This design was run with a modified .lib file in place of the original IHP SG13G2 PDK's. Gate delays, capacitances and power were changed (see the excerpt below), so these are not the results of the original IHP SG13G2. The PDK's .lef, .gds and wire RC files are unchanged.

[src/rtl/io_input_if.sv]
// Handshake and board-pin bundle between the CPU I/O unit / board and the IN responder.
// The slave side is the responder; the master side is whatever drives request, switches and button.
interface io_input_if #(parameter int DATA_W = 32);
  logic              req_in;
  logic              btn;
  logic [3:0]        sw;
  logic [DATA_W-1:0] data_out;
  logic              ack;
  logic              busy;
  logic              err;
  logic [3:0]        dig_uni;
  logic [3:0]        dig_dez;
  logic [3:0]        dig_cen;

  modport slave (
    input  req_in, btn, sw,
    output data_out, ack, busy, err, dig_uni, dig_dez, dig_cen
  );

  modport master (
    output req_in, btn, sw,
    input  data_out, ack, busy, err, dig_uni, dig_dez, dig_cen
  );
endinterface

[src/rtl/io_input_responder.sv]
// Answers the CPU IN instruction: collects up to three BCD digits from switches on button
// presses, converts them to binary and returns the value over a four-phase req/ack handshake.
//
// state   | meaning
// IDLE    | no request; digits hold last entry for display
// COLLECT | accepting digit / ENTER presses
// CONVERT | one cycle to build the binary value
// DONE    | ack held until the CPU drops its request
module io_input_responder #(
  parameter int DATA_W     = 32,
  parameter int AUTO_ENTER = 1
) (
  input  logic        clk,
  input  logic        reset,
  io_input_if.slave   bus
);

  typedef enum logic [1:0] {IDLE, COLLECT, CONVERT, DONE} state_t;

  state_t            state, state_nx;
  logic              btn_q;
  logic [1:0]        cnt, cnt_nx;
  logic [3:0]        uni, dez, cen, uni_nx, dez_nx, cen_nx;
  logic [DATA_W-1:0] data, data_nx;
  logic              ack, busy, err, err_nx;
  logic              press, is_digit, is_enter, accept;
  logic [9:0]        c10, d10, u10, value;

  assign press    = bus.btn & ~btn_q;
  assign is_digit = (bus.sw <= 4'd9);
  assign is_enter = (bus.sw == 4'hF);
  // With AUTO_ENTER=0 a fourth digit is silently dropped; only ENTER completes.
  assign accept   = (state == COLLECT) && bus.req_in && press && is_digit && (cnt != 2'd3);

  assign c10   = {6'd0, cen};
  assign d10   = {6'd0, dez};
  assign u10   = {6'd0, uni};
  assign value = (c10 << 6) + (c10 << 5) + (c10 << 2) + (d10 << 3) + (d10 << 1) + u10;

  always_ff @(posedge clk or posedge reset) begin
    if (reset) begin
      state <= IDLE;
      btn_q <= 1'b0;
      cnt   <= 2'd0;
      uni   <= 4'd0;
      dez   <= 4'd0;
      cen   <= 4'd0;
      data  <= '0;
      ack   <= 1'b0;
      busy  <= 1'b0;
      err   <= 1'b0;
    end else begin
      state <= state_nx;
      btn_q <= bus.btn;
      cnt   <= cnt_nx;
      uni   <= uni_nx;
      dez   <= dez_nx;
      cen   <= cen_nx;
      data  <= data_nx;
      ack   <= (state_nx == DONE);
      busy  <= (state_nx == COLLECT) || (state_nx == CONVERT);
      err   <= err_nx;
    end
  end

  // Abort (request dropped) is checked before any press so it always wins.
  always_comb begin
    state_nx = state;
    case (state)
      IDLE:    if (bus.req_in) state_nx = COLLECT;
      COLLECT: begin
        if (!bus.req_in)                                      state_nx = IDLE;
        else if (press && is_enter)                           state_nx = CONVERT;
        else if (accept && cnt == 2'd2 && AUTO_ENTER != 0)    state_nx = CONVERT;
      end
      CONVERT: state_nx = bus.req_in ? DONE : IDLE;
      DONE:    if (!bus.req_in) state_nx = IDLE;
      default: state_nx = IDLE;
    endcase
  end

  always_comb begin
    cnt_nx  = cnt;
    uni_nx  = uni;
    dez_nx  = dez;
    cen_nx  = cen;
    data_nx = data;
    err_nx  = (state == COLLECT) && bus.req_in && press && !is_digit && !is_enter;
    if (state == IDLE && bus.req_in) begin
      cnt_nx = 2'd0;
      uni_nx = 4'd0;
      dez_nx = 4'd0;
      cen_nx = 4'd0;
    end else if (accept) begin
      cnt_nx = cnt + 2'd1;
      uni_nx = bus.sw;
      dez_nx = uni;
      cen_nx = dez;
    end else if (state == CONVERT && bus.req_in) begin
      data_nx = DATA_W'(value);
    end
  end

  assign bus.data_out = data;
  assign bus.ack      = ack;
  assign bus.busy     = busy;
  assign bus.err      = err;
  assign bus.dig_uni  = uni;
  assign bus.dig_dez  = dez;
  assign bus.dig_cen  = cen;

endmodule

[src/flat_wrapper.sv]
// flat-port wrapper written by rule: the top's interface ports become plain ports
module io_input_responder_flat 
#(
  parameter int DATA_W     = 32,
  parameter int AUTO_ENTER = 1
)
  (clk, reset, bus_req_in, bus_btn, bus_sw, bus_data_out, bus_ack, bus_busy, bus_err, bus_dig_uni, bus_dig_dez, bus_dig_cen);
  io_input_if #(.DATA_W(DATA_W)) bus_i ();
  input  logic clk;
  input  logic reset;
  input wire logic [$bits(bus_i.req_in)-1:0] bus_req_in;
  input wire logic [$bits(bus_i.btn)-1:0] bus_btn;
  input wire logic [$bits(bus_i.sw)-1:0] bus_sw;
  output wire logic [$bits(bus_i.data_out)-1:0] bus_data_out;
  output wire logic [$bits(bus_i.ack)-1:0] bus_ack;
  output wire logic [$bits(bus_i.busy)-1:0] bus_busy;
  output wire logic [$bits(bus_i.err)-1:0] bus_err;
  output wire logic [$bits(bus_i.dig_uni)-1:0] bus_dig_uni;
  output wire logic [$bits(bus_i.dig_dez)-1:0] bus_dig_dez;
  output wire logic [$bits(bus_i.dig_cen)-1:0] bus_dig_cen;
  assign bus_i.req_in = bus_req_in;
  assign bus_i.btn = bus_btn;
  assign bus_i.sw = bus_sw;
  assign bus_data_out = bus_i.data_out;
  assign bus_ack = bus_i.ack;
  assign bus_busy = bus_i.busy;
  assign bus_err = bus_i.err;
  assign bus_dig_uni = bus_i.dig_uni;
  assign bus_dig_dez = bus_i.dig_dez;
  assign bus_dig_cen = bus_i.dig_cen;
  io_input_responder #(.DATA_W(DATA_W), .AUTO_ENTER(AUTO_ENTER)) u_core (.clk(clk), .reset(reset), .bus(bus_i));
endmodule
[config.mk]
export PLATFORM = ihp-sg13g2
export DESIGN_NAME = io_input_responder_flat
export DESIGN_NICKNAME = d
export VERILOG_FILES = /design/src/rtl/io_input_if.sv /design/src/rtl/io_input_responder.sv /design/src/flat_wrapper.sv
export SDC_FILE = /design/constraint.sdc
export NUM_CORES = 1
export LEC_CHECK = 0
export BUFFER_PORTS_ARGS = -buffer_cell sg13g2_buf_2
export CORE_AREA = 22 22 115 118
export CTS_BUF_LIST = sg13g2_buf_8
export CTS_CLUSTER_SIZE = 4
export DETAILED_ROUTE_END_ITERATION = 7
export DIE_AREA = 0 0 137 140
export LIB_FILES = /design/modified/sg13g2_stdcell_typ_1p20V_25C.lib
export PLACE_DENSITY = 0.64
export SETUP_SLACK_MARGIN = 0.1
export SYNTH_ARGS = -nofsm -noshare
export SYNTH_HDL_FRONTEND = slang
export SYNTH_SLANG_ARGS = --single-unit
export TNS_END_PERCENT = 50
[constraint.sdc]
create_clock -name clk -period 2.27 [get_ports clk]
set_input_delay 0 -clock clk [delete_from_list [all_inputs] [get_ports clk]]
set_output_delay 0 -clock clk [all_outputs]
set_load 0.02 [all_outputs]
[ihp-sg13g2_excerpts/config.mk]
# From ihp-sg13g2/config.mk (excerpt)
# A value set with ?= is a default, which the design's own settings replace.
export DONT_USE_CELLS += \
sg13g2_lgcp_1 \
sg13g2_sighold \
sg13g2_slgcp_1 \
sg13g2_dfrbp_2
export IO_PLACER_V ?= Metal2
export IO_PLACER_H ?= Metal3
export MIN_ROUTING_LAYER    ?= Metal2
export MAX_ROUTING_LAYER    ?= Metal5
[ihp-sg13g2_excerpts/tech.lef]
# From ihp-sg13g2/lef/sg13g2_tech.lef (excerpt)
LAYER Metal2
  TYPE ROUTING ;
  DIRECTION VERTICAL ;
  PITCH 0.48 ;
  WIDTH 0.20 ;
END Metal2
LAYER Metal3
  TYPE ROUTING ;
  DIRECTION HORIZONTAL ;
  PITCH 0.42 ;
  WIDTH 0.20 ;
END Metal3
LAYER Metal4
  TYPE ROUTING ;
  DIRECTION VERTICAL ;
  PITCH 0.48 ;
  WIDTH 0.20 ;
END Metal4
LAYER Metal5
  TYPE ROUTING ;
  DIRECTION HORIZONTAL ;
  PITCH 0.42 ;
  WIDTH 0.20 ;
END Metal5
# From ihp-sg13g2/lef/sg13g2_stdcell.lef (excerpt)
SITE CoreSite
  CLASS CORE ;
  SIZE 0.48 BY 3.78 ;
END CoreSite
[ihp-sg13g2_excerpts/setRC.tcl]
# From ihp-sg13g2/setRC.tcl (excerpt)
# kohm/um and pF/um, for estimates until the routed wires are extracted.
set_layer_rc -layer Metal2 -resistance 2.53519E-03 -capacitance 1.69121E-04
set_layer_rc -layer Metal3 -resistance 1.54329E-03 -capacitance 1.82832E-04
set_layer_rc -layer Metal4 -resistance 6.31424E-04 -capacitance 1.66454E-04
set_layer_rc -layer Metal5 -resistance 6.84051E-04 -capacitance 8.57431E-05
set_wire_rc -signal -resistance 2.07259E-03 -capacitance 1.73072E-04
set_wire_rc -clock -resistance 2.48603E-03 -capacitance 1.44812E-04
[ihp-sg13g2_excerpts/modified/cells.lib]
/* Modified .lib (not the original IHP SG13G2 values) */
/* An excerpt, not the whole library; the values are the modified ones that the flow read. It holds,
   for a selection of cell families, the type with the most instances after synthesis of the first
   run. It also covers part of the worst setup path after synthesis of the first run. Delay tables
   are given for some arcs of that path, cut to the rows and columns near its slews and loads. Of an
   arc's conditions, only those that set its delay on the path are kept. Further tables are
   examples, with their first few index points only. Everything else is left out. */
/* /design/modified/sg13g2_stdcell_typ_1p20V_25C.lib (modified) */
library (sg13g2_stdcell_typ_1p20V_25C) {
  delay_model : table_lookup;
  capacitive_load_unit (1,pf);
  leakage_power_unit : "1pW";
  time_unit : "1ns";
  voltage_unit : "1V";
  input_threshold_pct_fall : 50;
  input_threshold_pct_rise : 50;
  nom_voltage : 1.2;
  output_threshold_pct_fall : 50;
  output_threshold_pct_rise : 50;
  slew_lower_threshold_pct_fall : 20;
  slew_lower_threshold_pct_rise : 20;
  slew_upper_threshold_pct_fall : 80;
  slew_upper_threshold_pct_rise : 80;
  power_lut_template (POWER_7x7ds1) {
    variable_1 : input_transition_time;
    variable_2 : total_output_net_capacitance;
  }
  lu_table_template (TIMING_DELAY_7x7ds1) {
    variable_1 : input_net_transition;
    variable_2 : total_output_net_capacitance;
  }
  power_lut_template (passive_POWER_7x1ds1) {
    variable_1 : input_transition_time;
  }
  cell (sg13g2_a221oi_1) {
    area : 14.5152;
    cell_leakage_power : 143.649;
    pin (Y) {
      direction : "output";
      function : "!((A1*A2)+(B1*B2)+C1)";
      max_capacitance : 0.3;
      timing () {
        related_pin : "B2";
        timing_sense : negative_unate;
        timing_type : combinational;
        when : "(A1 * !A2 * B1 * !C1)";
        cell_fall (TIMING_DELAY_7x7ds1) {
          index_1 ("0.0186, 0.0966, 0.174");
          index_2 ("0.001, 0.0234");
          values ( \
            "0.0334241, 0.0968532", \
            "0.0536046, 0.12202", \
            "0.0672848, 0.143866" \
          );
        }
      }
    }
    pin (A1) {
      direction : "input";
      capacitance : 0.00269956;
      rise_capacitance : 0.00267654;
      fall_capacitance : 0.00272258;
    }
    pin (A2) {
      direction : "input";
      capacitance : 0.00273225;
      rise_capacitance : 0.00277619;
      fall_capacitance : 0.00268831;
    }
    pin (B1) {
      direction : "input";
      capacitance : 0.00266132;
      rise_capacitance : 0.00265375;
      fall_capacitance : 0.00266889;
    }
    pin (B2) {
      direction : "input";
      capacitance : 0.00274874;
      rise_capacitance : 0.00280758;
      fall_capacitance : 0.00268991;
    }
    pin (C1) {
      direction : "input";
      capacitance : 0.00259887;
      rise_capacitance : 0.00266937;
      fall_capacitance : 0.00252837;
    }
  }
  cell (sg13g2_and2_1) {
    area : 9.072;
    cell_leakage_power : 78.4377;
    pin (X) {
      direction : "output";
      function : "(A*B)";
      max_capacitance : 0.3;
      timing () {
        related_pin : "A";
        timing_sense : positive_unate;
        timing_type : combinational;
        cell_rise (TIMING_DELAY_7x7ds1) {
          index_1 ("0.0186, 0.0966");
          index_2 ("0.001, 0.0234");
          values ( \
            "0.0576788, 0.117521", \
            "0.0856839, 0.146373" \
          );
        }
      }
    }
    pin (A) {
      direction : "input";
      capacitance : 0.00211032;
      rise_capacitance : 0.00211183;
      fall_capacitance : 0.00210881;
    }
    pin (B) {
      direction : "input";
      capacitance : 0.00210498;
      rise_capacitance : 0.00214928;
      fall_capacitance : 0.00206067;
    }
  }
  cell (sg13g2_buf_1) {
    area : 7.2576;
    cell_leakage_power : 79.4282;
    pin (X) {
      direction : "output";
      function : "A";
      max_capacitance : 0.3;
    }
    pin (A) {
      direction : "input";
      capacitance : 0.00201442;
      rise_capacitance : 0.00204053;
      fall_capacitance : 0.0019883;
    }
  }
  cell (sg13g2_buf_16) {
    area : 45.36;
    pin (X) {
      direction : "output";
      function : "A";
      max_capacitance : 4.8;
      timing () {
        related_pin : "A";
        timing_sense : positive_unate;
        timing_type : combinational;
        cell_rise (TIMING_DELAY_7x7ds1) {
          index_1 ("0.0966, 0.174, 0.3294");
          index_2 ("0.001, 0.3744");
          values ( \
            "0.0580382, 0.104641", \
            "0.0731761, 0.121029", \
            "0.0951898, 0.145682" \
          );
        }
      }
    }
    pin (A) {
      direction : "input";
      capacitance : 0.0151744;
      rise_capacitance : 0.0154289;
      fall_capacitance : 0.01492;
    }
  }
  cell (sg13g2_dfrbpq_1) {
    area : 48.9888;
    cell_leakage_power : 530.937;
    pin (Q) {
      direction : "output";
      function : "IQ";
      max_capacitance : 0.3;
      timing () {
        related_pin : "CLK";
        timing_sense : non_unate;
        timing_type : rising_edge;
        cell_rise (TIMING_DELAY_7x7ds1) {
          index_1 ("0.0186, 0.0966, 0.174");
          index_2 ("0.001, 0.0234, 0.039, 0.0648");
          values ( \
            "0.132865, 0.188323, 0.225141, 0.286231", \
            "0.164801, 0.220747, 0.257664, 0.318449", \
            "0.186619, 0.242462, 0.27937, 0.340146" \
          );
        }
      }
    }
    pin (CLK) {
      direction : "input";
      capacitance : 0.0026035;
      rise_capacitance : 0.00279119;
      fall_capacitance : 0.00238453;
      internal_power () {
        rise_power (passive_POWER_7x1ds1) {
          index_1 ("0.0186, 0.0966");
          values ( \
            "0.0131457, 0.012686" \
          );
        }
      }
    }
    pin (D) {
      direction : "input";
      capacitance : 0.00133444;
      rise_capacitance : 0.00132496;
      fall_capacitance : 0.00134394;
    }
    pin (RESET_B) {
      direction : "input";
      capacitance : 0.00478146;
      rise_capacitance : 0.00479079;
      fall_capacitance : 0.00477368;
    }
    ff (IQ,IQN) {
      clear : "RESET_B'";
      clocked_on : "CLK";
      next_state : "D";
    }
  }
  cell (sg13g2_inv_1) {
    area : 5.4432;
    cell_leakage_power : 40.9521;
    pin (Y) {
      direction : "output";
      function : "!(A)";
      max_capacitance : 0.3;
      timing () {
        related_pin : "A";
        timing_sense : negative_unate;
        timing_type : combinational;
        cell_rise (TIMING_DELAY_7x7ds1) {
          index_1 ("0.0186, 0.0966");
          index_2 ("0.001, 0.0234");
          values ( \
            "0.0121332, 0.0500892", \
            "0.0235017, 0.0751536" \
          );
        }
      }
    }
    pin (A) {
      direction : "input";
      capacitance : 0.00352696;
      rise_capacitance : 0.00359062;
      fall_capacitance : 0.00346332;
    }
  }
  cell (sg13g2_mux2_2) {
    area : 19.9584;
    cell_leakage_power : 201.04;
    pin (X) {
      direction : "output";
      function : "(!S*A0)+(S*A1)";
      max_capacitance : 0.6;
      timing () {
        related_pin : "A0";
        timing_sense : positive_unate;
        timing_type : combinational;
        cell_rise (TIMING_DELAY_7x7ds1) {
          index_1 ("0.0186, 0.0966, 0.174");
          index_2 ("0.001, 0.0468");
          values ( \
            "0.0720091, 0.13421", \
            "0.102151, 0.16471", \
            "0.124049, 0.187921" \
          );
        }
      }
    }
    pin (A0) {
      direction : "input";
      capacitance : 0.00268892;
      rise_capacitance : 0.0027272;
      fall_capacitance : 0.00265062;
    }
    pin (A1) {
      direction : "input";
      capacitance : 0.00278901;
      rise_capacitance : 0.00282743;
      fall_capacitance : 0.00275059;
    }
    pin (S) {
      direction : "input";
      capacitance : 0.00489091;
      rise_capacitance : 0.00493594;
      fall_capacitance : 0.00484588;
    }
  }
  cell (sg13g2_nand2_1) {
    area : 7.2576;
    cell_leakage_power : 66.6214;
    pin (Y) {
      direction : "output";
      function : "!(A*B)";
      max_capacitance : 0.3;
    }
    pin (A) {
      direction : "input";
      capacitance : 0.00268391;
      rise_capacitance : 0.00272271;
      fall_capacitance : 0.00264512;
    }
    pin (B) {
      direction : "input";
      capacitance : 0.00276965;
      rise_capacitance : 0.00287931;
      fall_capacitance : 0.00265999;
    }
  }
  cell (sg13g2_nand3_1) {
    area : 9.072;
    pin (Y) {
      direction : "output";
      function : "!(A*B*C)";
      max_capacitance : 0.3;
      timing () {
        related_pin : "C";
        timing_sense : negative_unate;
        timing_type : combinational;
        cell_fall (TIMING_DELAY_7x7ds1) {
          index_1 ("0.0186, 0.0966, 0.174");
          index_2 ("0.001, 0.0234, 0.039");
          values ( \
            "0.053722, 0.180962, 0.268316", \
            "0.0779193, 0.210337, 0.29816", \
            "0.0938957, 0.235172, 0.324151" \
          );
        }
      }
    }
    pin (A) {
      direction : "input";
      capacitance : 0.00267819;
      rise_capacitance : 0.00271164;
      fall_capacitance : 0.00264473;
    }
    pin (B) {
      direction : "input";
      capacitance : 0.00279883;
      rise_capacitance : 0.00289687;
      fall_capacitance : 0.00270079;
    }
    pin (C) {
      direction : "input";
      capacitance : 0.00277063;
      rise_capacitance : 0.00288323;
      fall_capacitance : 0.00265802;
    }
  }
  cell (sg13g2_nor2_1) {
    area : 7.2576;
    cell_leakage_power : 48.9249;
    pin (Y) {
      direction : "output";
      function : "!(A+B)";
      max_capacitance : 0.3;
      timing () {
        related_pin : "B";
        timing_sense : negative_unate;
        timing_type : combinational;
        cell_fall (TIMING_DELAY_7x7ds1) {
          index_1 ("0.0186, 0.0966");
          index_2 ("0.001, 0.0234, 0.039");
          values ( \
            "0.016454, 0.0553055, 0.0811583", \
            "0.0323974, 0.0898357, 0.117893" \
          );
        }
      }
    }
    pin (A) {
      direction : "input";
      capacitance : 0.00294946;
      rise_capacitance : 0.00292181;
      fall_capacitance : 0.0029771;
    }
    pin (B) {
      direction : "input";
      capacitance : 0.00283149;
      rise_capacitance : 0.00290299;
      fall_capacitance : 0.00275998;
    }
  }
  cell (sg13g2_o21ai_1) {
    area : 9.072;
    cell_leakage_power : 72.1848;
    pin (Y) {
      direction : "output";
      function : "!((A1+A2)*B1)";
      max_capacitance : 0.3;
      timing () {
        related_pin : "A2";
        timing_sense : negative_unate;
        timing_type : combinational;
        cell_rise (TIMING_DELAY_7x7ds1) {
          index_1 ("0.0186, 0.0966");
          index_2 ("0.001, 0.0234, 0.039");
          values ( \
            "0.0426932, 0.157946, 0.236327", \
            "0.0641651, 0.183954, 0.262593" \
          );
        }
      }
      internal_power () {
        related_pin : "B1";
        rise_power (POWER_7x7ds1) {
          index_1 ("0.0186, 0.0966, 0.174");
          index_2 ("0.001, 0.0234");
          values ( \
            "0.0022785, 0.00296946", \
            "0.00207216, 0.00265191", \
            "0.00227165, 0.00245729" \
          );
        }
      }
    }
    pin (A1) {
      direction : "input";
      capacitance : 0.00404586;
      rise_capacitance : 0.00415702;
      fall_capacitance : 0.0039347;
    }
    pin (A2) {
      direction : "input";
      capacitance : 0.00400872;
      rise_capacitance : 0.00423305;
      fall_capacitance : 0.00378439;
    }
    pin (B1) {
      direction : "input";
      capacitance : 0.00385156;
      rise_capacitance : 0.00395954;
      fall_capacitance : 0.00374357;
    }
  }
  cell (sg13g2_or2_1) {
    area : 9.072;
    cell_leakage_power : 73.5328;
    pin (X) {
      direction : "output";
      function : "(A+B)";
      max_capacitance : 0.3;
      timing () {
        related_pin : "A";
        timing_sense : positive_unate;
        timing_type : combinational;
        cell_rise (TIMING_DELAY_7x7ds1) {
          index_1 ("0.0186, 0.0966");
          index_2 ("0.001, 0.0234");
          values ( \
            "0.0298744, 0.0648407", \
            "0.0495711, 0.0848148" \
          );
        }
      }
    }
    pin (A) {
      direction : "input";
      capacitance : 0.00288844;
      rise_capacitance : 0.00287738;
      fall_capacitance : 0.00289948;
    }
    pin (B) {
      direction : "input";
      capacitance : 0.00268763;
      rise_capacitance : 0.00274828;
      fall_capacitance : 0.00262697;
    }
  }
  cell (sg13g2_tielo) {
    area : 7.2576;
    cell_leakage_power : 58.4265;
    pin (L_LO) {
      direction : "output";
      function : "0";
    }
  }
  cell (sg13g2_xnor2_1) {
    area : 14.5152;
    cell_leakage_power : 194.767;
    pin (Y) {
      direction : "output";
      function : "!(A^B)";
      max_capacitance : 0.3;
      timing () {
        related_pin : "A";
        timing_sense : non_unate;
        timing_type : combinational;
        cell_rise (TIMING_DELAY_7x7ds1) {
          index_1 ("0.0186, 0.0966, 0.174");
          index_2 ("0.001, 0.0234");
          values ( \
            "0.042429, 0.145404", \
            "0.0639115, 0.170495", \
            "0.0772568, 0.192166" \
          );
        }
      }
      internal_power () {
        related_pin : "B";
        rise_power (POWER_7x7ds1) {
          index_1 ("0.0186, 0.0966");
          index_2 ("0.001, 0.0234, 0.039");
          values ( \
            "0.0141593, 0.0141004, 0.0137792", \
            "0.0135591, 0.0138397, 0.0137715" \
          );
        }
      }
    }
    pin (A) {
      direction : "input";
      capacitance : 0.00584666;
      rise_capacitance : 0.00588118;
      fall_capacitance : 0.00581214;
    }
    pin (B) {
      direction : "input";
      capacitance : 0.00529184;
      rise_capacitance : 0.00531399;
      fall_capacitance : 0.00526969;
    }
  }
}
(results with the modified .lib)
=== The excerpt's cells in the synthesized netlist of the first run ===
{| class="wikitable"
|+ Cells by type
! cell type !! count !! area of all instances (sq um)
|-
| o21ai_1 || 41 || 372.0
|-
| dfrbpq_1 || 30 || 1,469.7
|-
| buf_1 || 29 || 210.5
|-
| nand2_1 || 24 || 174.2
|-
| inv_1 || 22 || 119.8
|-
| xnor2_1 || 18 || 261.3
|-
| nand3_1 || 18 || 163.3
|-
| nor2_1 || 13 || 94.3
|-
| a221oi_1 || 6 || 87.1
|-
| and2_1 || 4 || 36.3
|-
| or2_1 || 2 || 18.1
|-
| buf_16 || 1 || 45.4
|-
| mux2_2 || 1 || 20.0
|-
| tielo || 1 || 7.3
|-
| other types (20) || 57 || 678.4
|-
| total || 267 || 3,757.4
|}

=== Worst setup path after synthesis of the first run, arc by arc ===
OpenSTA, ideal clock, no wires.

* Path type: flip-flop to flip-flop
* Clock arrival at the launching flip-flop: 0.0000 ns

{| class="wikitable"
|+ Arc by arc
! cell type !! pins !! edge in and out !! slew at the input (ns) !! load capacitance (pF) !! cell delay (ns) !! arrival at the output (ns)
|-
| dfrbpq_1 || CLK->Q || rise->rise || 0.0000 || 0.0354 || 0.2090 || 0.2090
|-
| buf_16 || A->X || rise->rise || 0.1286 || 0.0268 || 0.0676 || 0.2765
|-
| xnor2_1 || A->Y || rise->rise || 0.0161 || 0.0102 || 0.0842 || 0.3607
|-
| xnor2_1 || B->Y || rise->rise || 0.0984 || 0.0211 || 0.1579 || 0.5187
|-
| nand2b_1 || A_N->Y || rise->rise || 0.1594 || 0.0057 || 0.1096 || 0.6282
|-
| a221oi_1 || B2->Y || rise->fall || 0.0390 || 0.0077 || 0.0582 || 0.6864
|-
| a221oi_1 || A1->Y || fall->rise || 0.0674 || 0.0058 || 0.1123 || 0.7987
|-
| nor2_1 || B->Y || rise->fall || 0.0954 || 0.0064 || 0.0461 || 0.8448
|-
| o21ai_1 || A2->Y || fall->rise || 0.0313 || 0.0029 || 0.0559 || 0.9007
|-
| nand3_1 || C->Y || rise->fall || 0.0506 || 0.0013 || 0.0656 || 0.9663
|}

* Arrival time: 0.9663 ns
* Required time: 2.1649 ns
* Setup slack: 1.1986 ns

(results with the modified .lib)
==> results of run 1 <==
## registers in the layout, indices dropped and copies added, names as in the netlist
| register | count |
|---|---|
| u_core.bus.dig_dez | 4 |
| u_core.cnt | 2 |
| u_core.bus.data_out | 10 |
| u_core.bus.ack | 1 |
| u_core.bus.dig_cen | 4 |
| u_core.bus.dig_uni | 4 |
| u_core.bus.busy | 1 |
| u_core.bus.err | 1 |
| u_core.btn_q | 1 |
| u_core.state | 2 |
## worst min path at each step
stage / to / cells past startpoint / slack [ns] / start
2_1_floorplan: u_core.btn_q / 0 / 0.03 / bus_btn
3_3_place_gp: u_core.btn_q / 1 / 0.07 / bus_btn
3_5_place_dp: u_core.btn_q / 1 / 0.07 / bus_btn
4_1_cts: u_core.state[1] / 3 / 0.02 / bus_req_in
5_1_grt: u_core.state[0] / 2 / 0.02 / bus_req_in
6_report: u_core.state[1] / 3 / 0.02 / bus_req_in
## repair_timing
item | CTS | global route
hold buffers | 1 | 0
endpoints found under the hold margin | 1 | 0
setup buffers | 0 | 0
## layer usage
layer   routed length, um  track usage, %  share of wire (%)  up-vias
Metal1                  -               -                  -      968
Metal4                191               0                2.7        0
Metal3               3060            7.96                 43       37
Metal5                  0               0                  0        -
Metal2               3800            13.2                 54      742
## cell usage in the layout (no fill, tap or decap), types with 5 or more instances in the layout
cell type	netlist	final
o21ai_1	41	41
buf_2	3	32
dfrbpq_1	30	30
inv_1	22	24
nand2_1	24	24
tielo	1	22
buf_1	29	20
nand3_1	18	18
xnor2_1	18	18
nor2_1	13	13
buf_8	4	9
nor2b_1	6	6
nand2b_1	6	6
a21oi_1	6	6
a221oi_1	6	6
nor3_1	5	5
a22oi_1	5	5
## where the power goes
part	total, mW	internal (mW)	switching [mW]
Combinational	0.0900	0.0379	0.0521
Sequential	0.874	0.869	0.00546
Clock	0.702	0.560	0.141
## area by class of cell
class | count | area (sq um)
sequential | 30 | 1470
timing repair buffer | 53 | 452
clock inverter | 2 | 10.9
tie | 22 | 160
inverter | 23 | 131
clock buffer | 9 | 212
multi-input combinational | 175 | 1760
fill | 542 | 4560
## kinds of logic after synthesis
group                  Yosys count  share of synthesized area, %
buffers and inverters           61                          13.9
other                            1                         0.193
AND/OR/NAND/NOR                 88                          20.4
AO/OA/AOI/OAI                   63                          16.8
multiplexers                     2                          1.01
flip-flops                      30                          39.1
XOR/XNOR                        22                          8.50
## per-stage QoR
step | worst slack, ns | instance area (sq um)
global placement | 1.12 | 3950
CTS | 1.09 | 4190
global route | 0.995 | 4190
finish | 1.10 | 4190
detailed placement | 1.10 | 3950
floorplan | 1.20 | 3910
## worst min-delay path, cell delays in order
cell and delay (ns):
buf_2 0.04, o21ai_1 0.03, inv_1 0.01
==> impl_metrics.ini, run 1 <==
[floorplanning]
die_area_sq_mm = 0.0192
die_h_um = 140
dieWidth_um = 137
pin_count = 55
coreArea_sq_mm = 0.00875
rows = 25
initial_core_util_pct = 42.9
taps = 0

[place]
hpwl_mm = 5.80
portBuffers = 32
gp_congestion = 0.529
placed_cells = 302

[worst_setup_path]
reg2reg_slack_ns = 1.10
worstSetupEndpointType = register
worstPathRequired_ns = 2.26
crit_path_start_kind = register
cp-endpoint = u_core.bus.data_out[9]
crit_path_max_incr_delay_ns = 0.22
r2r_start = u_core.bus.dig_dez[0]
crit_chain = xnor2_1, xnor2_1, nand2b_1, a221oi_1, a21oi_2, a22oi_1, a21o_1, a22oi_1
critical_path_depth = 8
crit_type = register to register
crit_family = compound AO/OA/AOI/OAI gates
rr_worst_depth = 8
cpMaxStageDelayCell = dfrbpq_1
critPathBufInv = 0
r2r_end = u_core.bus.data_out[9]
worstPathArrival_ns = 1.16
critPathLaunch = u_core.bus.dig_dez[0]
cp_max_fo = 8

[grt]
grt_max_degree = 9
grt_pass1_vias = 1774
grt_use_total_pct = 5.12
grt_first_pass_wirelength_mm = 10.8
grt_overflow_total = 0
antenna_found_initial = 0

[drt]
drc = 0
drtPass1Iterations = 4
drt_iter0_markers = 115
avgRoutedWirePerCell_um = 22.5
via_count = 1747
via_per_inst = 5.56
ant_nets = 0
finalWirelength_mm = 7.05

[logic_synthesis]
synth_cell_types = 34
netlist_area_sq_mm = 0.00376
syn_inst = 267
synth_top_cell_by_area = dfrbpq_1
synthTopCellsByCount = o21ai_1, dfrbpq_1, buf_1
yosys_warnings = 1
yosysMostFrequentCell = o21ai_1
ys_ff_latch = 30
synth_top_area_share_pct = 39.1
synthTopCellsByArea = dfrbpq_1, o21ai_1, xnor2_1, buf_1, nand2_1
ys.flop_type = dfrbpq_1
yosysSeqAreaShare_pct = 39.1
synth.avg_cell_area_sq_um = 14.1

[timing]
finalMaxSlewViolations = 0
worst_hold_slack_ns = 0.0213
fin_crit_sh_pct = 51.6
min_period_ns = 1.17
rsz0062_at_grt = false
max_freq_ghz = 0.854
drv_fanout = 0
hold_viol = 0
max-slew-margin-rel_pct = 92.5
fin_tns_setup_ns = 0
worst_pin_slew_ns = 0.189
final.setup_skew_ns = 0.00388
setup_viol = 0

[cts]
post_cts_resized = 0
clock_path_buffers = 2
clk-insertion-delay-late_ns = 0.10
clock_sinks = 30
h-tree-depth = 3
root_buffer = buf_8
cts.reportedPaths.clkPinSlew_ns = 0.01
cts_buffers = 9
cts_tree = built

[run]
cap_violations = 0

[min_path]
hold_class = input port to register

[layout]
post-route-util_pct = 47.9
syn2layout_area_growth_pct = 11.6
n_antenna_cell = 0
finalNetCount = 322
fin_cells = 314
drive_gt1_share_pct = 15.9

[power_and_ir_drop]
total_power_mw = 1.67
p_leak_nw = 295
ir_drop_mv = 4.97
powerDensity_mw_per_mm2 = 397

[status]
outcome = complete, no violations
Power figures use the tool's default switching activity.
==> run 2, diff against run 1 <==
--- a/config.mk
+++ b/config.mk
@@ -12,7 +12,7 @@
 export DETAILED_ROUTE_END_ITERATION = 7
 export DIE_AREA = 0 0 137 140
 export LIB_FILES = /design/modified/sg13g2_stdcell_typ_1p20V_25C.lib
-export PLACE_DENSITY = 0.64
+export PLACE_DENSITY = 0.67
 export SETUP_SLACK_MARGIN = 0.1
 export SYNTH_ARGS = -nofsm -noshare
 export SYNTH_HDL_FRONTEND = slang
==> constraint.sdc (replaced) <==
create_clock -name clk -period 1 [get_ports clk]
set_input_delay 0 -clock clk [delete_from_list [all_inputs] [get_ports clk]]
set_output_delay 0 -clock clk [all_outputs]
set_load 0.02 [all_outputs]
(results with the modified .lib)
==> run 2 against run 1 <==
Net effect:
- sequential share of layout area is 2.3 points lower
- hold slack worse by 0.0020 ns
- critical endpoint is now u_core.bus.data_out[8]
- largest power group unchanged
- sequential power is 130% higher
- fmax is 18% higher
- clock power is 140% higher
- clock skew is 0.00096 ns lower
- flip-flop and latch count stayed put
- critical path depth is 2 higher
- cell count is 13% higher
==> impl_metrics.ini, run 2 (synthesized netlist as in run 1, its figures left out) <==
[power_and_ir_drop]
powerDensity_mw_per_mm2 = 856
combPwrFrac_pct = 5.8
total_power_mw = 3.87
p_leak_nw = 275
power.internal_mw = 3.38
power_switching_uw = 496
power_frac_seq_pct = 51.3
p_sw_share_pct = 12.8
ir_drop_mv = 11.6
pwr-share-clk_pct = 43.0

[cts]
h-tree-depth = 3
clock_path_buffers = 2
cts_buffers = 9
cts.reportedPaths.clkPinSlew_ns = 0.02
root_buffer = buf_8
clk-insertion-delay-late_ns = 0.10
cts_tree = built
clock_sinks = 30

[layout]
syn2layout_area_growth_pct = 20.4
fin_cells = 354
drive_gt1_share_pct = 20.6
post-route-util_pct = 51.7
largest_reg_flops = 10
n_antenna_cell = 0
finalNetCount = 357
layout_common_cells = buf_2, o21ai_1, buf_1
layout_commonest_cell = buf_2

[place]
portBuffers = 32
placed_cells = 328
gp_congestion = 0.521
hpwl_mm = 5.90

[worst_setup_path]
worstSetupEndpointType = register
worstPathRequired_ns = 0.99
crit_type = register to register
worstPathArrival_ns = 0.99
crit_path_start_kind = register
cp_max_fo = 4

[grt]
grt_overflow_total = 0
grt_max_degree = 9
antenna_found_initial = 0
busiest_layer = Metal2
grt_use_total_pct = 5.47
grtUsagemetal2_pct = 14.7
grt_use_metal3_pct = 8.03
use_metal4_pct = 0.124
grt_first_pass_wirelength_mm = 11.7
grt_pass1_vias = 1895

[drt]
metal2_length_mm = 4.09
drt_iter0_markers = 98
via_per_inst = 5.42
via_count = 1917
finalWirelength_mm = 7.40
avgRoutedWirePerCell_um = 20.9
drtPass1Iterations = 4
drc = 0
wl_metal3_mm = 3.08
dr_wl_metal4_um = 237
ant_nets = 0

[timing]
rsz0062_at_grt = true
fin_crit_sh_pct = 99.5
drv_fanout = 0
max_freq_ghz = 1.00
min_period_ns = 0.995
worst_hold_slack_ns = 0.0192
finalMaxSlewViolations = 0
max-slew-margin-rel_pct = 93.2
setup_viol = 0
fin_tns_setup_ns = 0
worst_pin_slew_ns = 0.170
hold_viol = 0
final.setup_skew_ns = 0.00292

[floorplanning]
coreArea_sq_mm = 0.00875
pin_count = 55
taps = 0
die_h_um = 140
initial_core_util_pct = 42.9
rows = 25
dieWidth_um = 137
die_area_sq_mm = 0.0192

[min_path]
hold_class = input port to register

[run]
cap_violations = 0

[status]
outcome = complete, no violations
## run 2: changes by cell type in the layout (fill, tap and decap cells not counted), moves of 5 or more
cell | previous run | this run
inv_1 | 24 | 29
buf_1 | 20 | 41
buf_2 | 32 | 46
dfrbpq_2 | 0 | 6
dfrbpq_1 | 30 | 24
## run 2: routing by layer
layer   vias to the layer above  share of wire, %
Metal1                     1038                 -
Metal2                      830                55
Metal3                       49                42
Metal4                        0               3.2
Metal5                        -                 0
## run 2: final timing paths
kind,slack [ns],depth (start not counted),from,end
hold reg to reg,0.23,2,u_core.bus.data_out[6],u_core.bus.data_out[6]
max in group asynchronous,0.65,4,reset,u_core.bus.dig_cen[0]
setup / recovery,0.005,10,u_core.bus.dig_dez[2],u_core.bus.data_out[8]
hold / removal,0.02,3,bus_req_in,u_core.state[1]
setup reg to reg,0.005,10,u_core.bus.dig_dez[2],u_core.bus.data_out[8]
min in group asynchronous,0.08,2,reset,u_core.bus.busy
## run 2: power groups by stage
stage                     Combinational (mW)  Clock, mW  Sequential (mW)
after floorplan                        0.166          0             2.00
after global placement                 0.208          0             1.99
after detailed placement               0.210          0             1.99
after CTS                              0.218       1.68             1.98
after global routing                   0.243       1.74             1.99
final                                  0.223       1.66             1.99
## run 2: area by class of cell
| cell class | instances | area [sq um] |
|---|---|---|
| fillers | 542 | 4230 |
| inverters | 23 | 131 |
| repair buffers | 88 | 731 |
| multi-input cells | 175 | 1770 |
| tie cells | 22 | 160 |
| flip-flops and latches | 30 | 1480 |
| clock buffers | 9 | 212 |
| clock inverters | 7 | 38.1 |
## run 2: per-stage QoR
step	area (sq um)	setup WS (ns)
3_3_place_gp	4170	0.0128
6_report	4530	0.00491
2_1_floorplan	3930	-0.0292
4_1_cts	4480	-0.0155
3_5_place_dp	4170	-0.00695
5_1_grt	4530	-0.0792
## run 2: timing repair
action,CTS,global route
hold buffers,1,0
endpoints found under the setup margin,6,19
pin swaps,6,14
endpoints found under the hold margin,1,0
setup buffers,5,4
resized for setup,1,6
## run 2: worst max-delay path, cell delays in order, from the launching register on
cell      delay (ns)
dfrbpq_2        0.17
xnor2_1         0.09
xnor2_1         0.08
buf_2           0.06
xor2_1          0.09
buf_2           0.06
a221oi_1        0.04
a221oi_1        0.12
nor2_1          0.05
o21ai_1         0.06
nand3_1         0.06
==> run 3, diff against run 2 <==
--- a/config.mk
+++ b/config.mk
@@ -6,11 +6,11 @@
 export NUM_CORES = 1
 export LEC_CHECK = 0
 export BUFFER_PORTS_ARGS = -buffer_cell sg13g2_buf_2
-export CORE_AREA = 22 22 115 118
+export CORE_AREA = 20 20 113 116
 export CTS_BUF_LIST = sg13g2_buf_8
 export CTS_CLUSTER_SIZE = 4
 export DETAILED_ROUTE_END_ITERATION = 7
-export DIE_AREA = 0 0 137 140
+export DIE_AREA = 0 0 133 136
 export LIB_FILES = /design/modified/sg13g2_stdcell_typ_1p20V_25C.lib
 export PLACE_DENSITY = 0.67
 export SETUP_SLACK_MARGIN = 0.1
(results with the modified .lib)
==> run 3 against run 2 <==
Net effect:
- the flow now finishes with violations (negative setup slack)
- total power down 0.13%
- setup slack worse by 0.0089 ns
- non-clock buffer count up 12
- sequential power about the same
- fmax down 0.89%
- via count up 2.4%
- utilization up 3.4 points
- clock skew about the same
- cell count up 2.8%
- sequential share of layout area down 0.73 points
- die area down 5.7%
- hold slack worse by 0.0016 ns
==> impl_metrics.ini, run 3 (synthesized netlist as in run 1, its figures left out) <==
[status]
outcome = finished, violations left
failed_checks = negative setup slack

[timing]
min_period_ns = 1.00
fin_tns_setup_ns = -0.00541
fin_crit_sh_pct = 100
max-slew-margin-rel_pct = 90.5
finalMaxSlewViolations = 0
drv_fanout = 0
final.setup_skew_ns = 0.00320
max_freq_ghz = 0.996
setup_ws_ns = -0.00400
rsz0062_at_grt = true
worst_pin_slew_ns = 0.239
hold_viol = 0
setup_viol = 2

[layout]
syn2layout_area_growth_pct = 23.2
drive_gt1_share_pct = 19.8
finalNetCount = 369
largest_reg_flops = 10
n_antenna_cell = 0
layout_commonest_cell = buf_1
layout_common_cells = buf_1, o21ai_1, buf_2
fillerInstances = 501

[cts]
clock_path_buffers = 2
clock_sinks = 30
cts_buffers = 9
root_buffer = buf_8
cts_tree = built
h-tree-depth = 3
cts.reportedPaths.clkPinSlew_ns = 0.02
clk-insertion-delay-late_ns = 0.10

[floorplanning]
coreArea_sq_mm = 0.00840
dieWidth_um = 133
die_area_sq_mm = 0.0181
pin_count = 55
die_h_um = 136
initial_core_util_pct = 44.7
taps = 0
rows = 24

[power_and_ir_drop]
combPwrFrac_pct = 6.1
p_leak_nw = 245
pwr-share-clk_pct = 42.6
power.internal_mw = 3.37
powerDensity_mw_per_mm2 = 836
power_switching_uw = 494
ir_drop_mv = 18.5
p_sw_share_pct = 12.8
power_frac_seq_pct = 51.3
total_power_mw = 3.87

[worst_setup_path]
crit_chain = buf_2, o21ai_1, o21ai_1, xor2_1, buf_2, a21oi_2, a21oi_2, a22oi_1, buf_1, o21ai_1, a22oi_1
crit_path_max_incr_delay_ns = 0.17
worstPathRequired_ns = 0.99
cpMaxStageDelayCell = dfrbpq_2
cp_common_cell = o21ai_1
worstSetupEndpointType = register
crit_type = register to register
worstPathArrival_ns = 1.00
cp_max_fo = 5
crit_path_start_kind = register

[grt]
antenna_found_initial = 0
grt_max_degree = 9
grt_pass1_vias = 1922
grt_first_pass_wirelength_mm = 11.7
grt_overflow_total = 0
grt_use_total_pct = 5.93

[place]
hpwl_mm = 5.89
portBuffers = 32
gp_congestion = 0.505

[drt]
via_per_inst = 5.39
drt_iter0_markers = 107
avgRoutedWirePerCell_um = 21.2
finalWirelength_mm = 7.71
drc = 0
drtPass1Iterations = 4
via_count = 1963
ant_nets = 0

[min_path]
hold_class = input port to register

[run]
cap_violations = 0
==> run 3: repair_timing <==
action | 4_1_cts | 5_1_grt
hold buffers | 1 | 0
setup buffers | 10 | 4
pin swaps | 8 | 8
endpoints found under the hold margin | 1 | 0
resized for setup | 7 | 8
endpoints found under the setup margin | 6 | 10
==> run 3: layout make-up <==
cell class	count	area, sq um	share of cell area (%)
clock buffer	9	212	4.59
multi-input combinational	175	1790	38.6
tie	22	160	3.45
sequential	30	1480	32.0
clock inverter	5	27.2	0.588
inverter	23	131	2.82
timing repair buffer	100	831	18.0
==> run 3: power groups by stage <==
stage          Combinational [mW]  Clock (mW)  Sequential [mW]
2_1_floorplan               0.166           0             2.00
3_3_place_gp                0.211           0             1.99
3_5_place_dp                0.213           0             1.99
4_1_cts                     0.225        1.67             1.98
5_1_grt                     0.256        1.72             1.99
6_report                    0.235        1.65             1.98
==> run 3: per-stage QoR <==
| step | setup slack (ns) | instance area, sq um | hold slack (ns) | utilization, % | cells |
|---|---|---|---|---|---|
| 2_1_floorplan | -0.0292 | 3930 | 0.0274 | - | 288 |
| 3_3_place_gp | 0.00979 | 4210 | 0.0668 | 50.1 | 335 |
| 3_5_place_dp | -0.00513 | 4210 | 0.0706 | 50.1 | 335 |
| 4_1_cts | 0.0207 | 4560 | 0.00947 | 54.3 | 360 |
| 5_1_grt | -0.0972 | 4630 | 0.0136 | 55.1 | 364 |
| 6_report | -0.00400 | 4630 | 0.0177 | 55.1 | 364 |
==> run 3: routing by layer <==
| layer | up-vias | GRT usage [%] | routed length (um) |
|---|---|---|---|
| Metal1 | 1067 | - | - |
| Metal2 | 856 | 16.1 | 4340 |
| Metal3 | 40 | 8.70 | 3130 |
| Metal4 | 0 | 0 | 234 |
| Metal5 | - | 0 | 0 |
==> run 3: final timing paths <==
check                                  startpoint                endpoint  slack, ns  depth (start not counted)
setup / recovery            u_core.bus.dig_dez[3]  u_core.bus.data_out[9]     -0.004                         11
hold / removal                         bus_req_in         u_core.state[1]       0.02                          3
setup reg to reg            u_core.bus.dig_dez[3]  u_core.bus.data_out[9]     -0.004                         11
hold reg to reg            u_core.bus.data_out[2]  u_core.bus.data_out[2]       0.23                          2
max in group asynchronous                   reset   u_core.bus.dig_dez[0]       0.65                          4
min in group asynchronous                   reset   u_core.bus.dig_cen[2]       0.07                          2
==> run 3: critical path, delay by kind of cell (launching register included) <==
family | cells | cell delay [ns]
xor+xnor | 1 | 0.09
compound gates | 7 | 0.45
flops | 1 | 0.17
buf+inv | 3 | 0.20
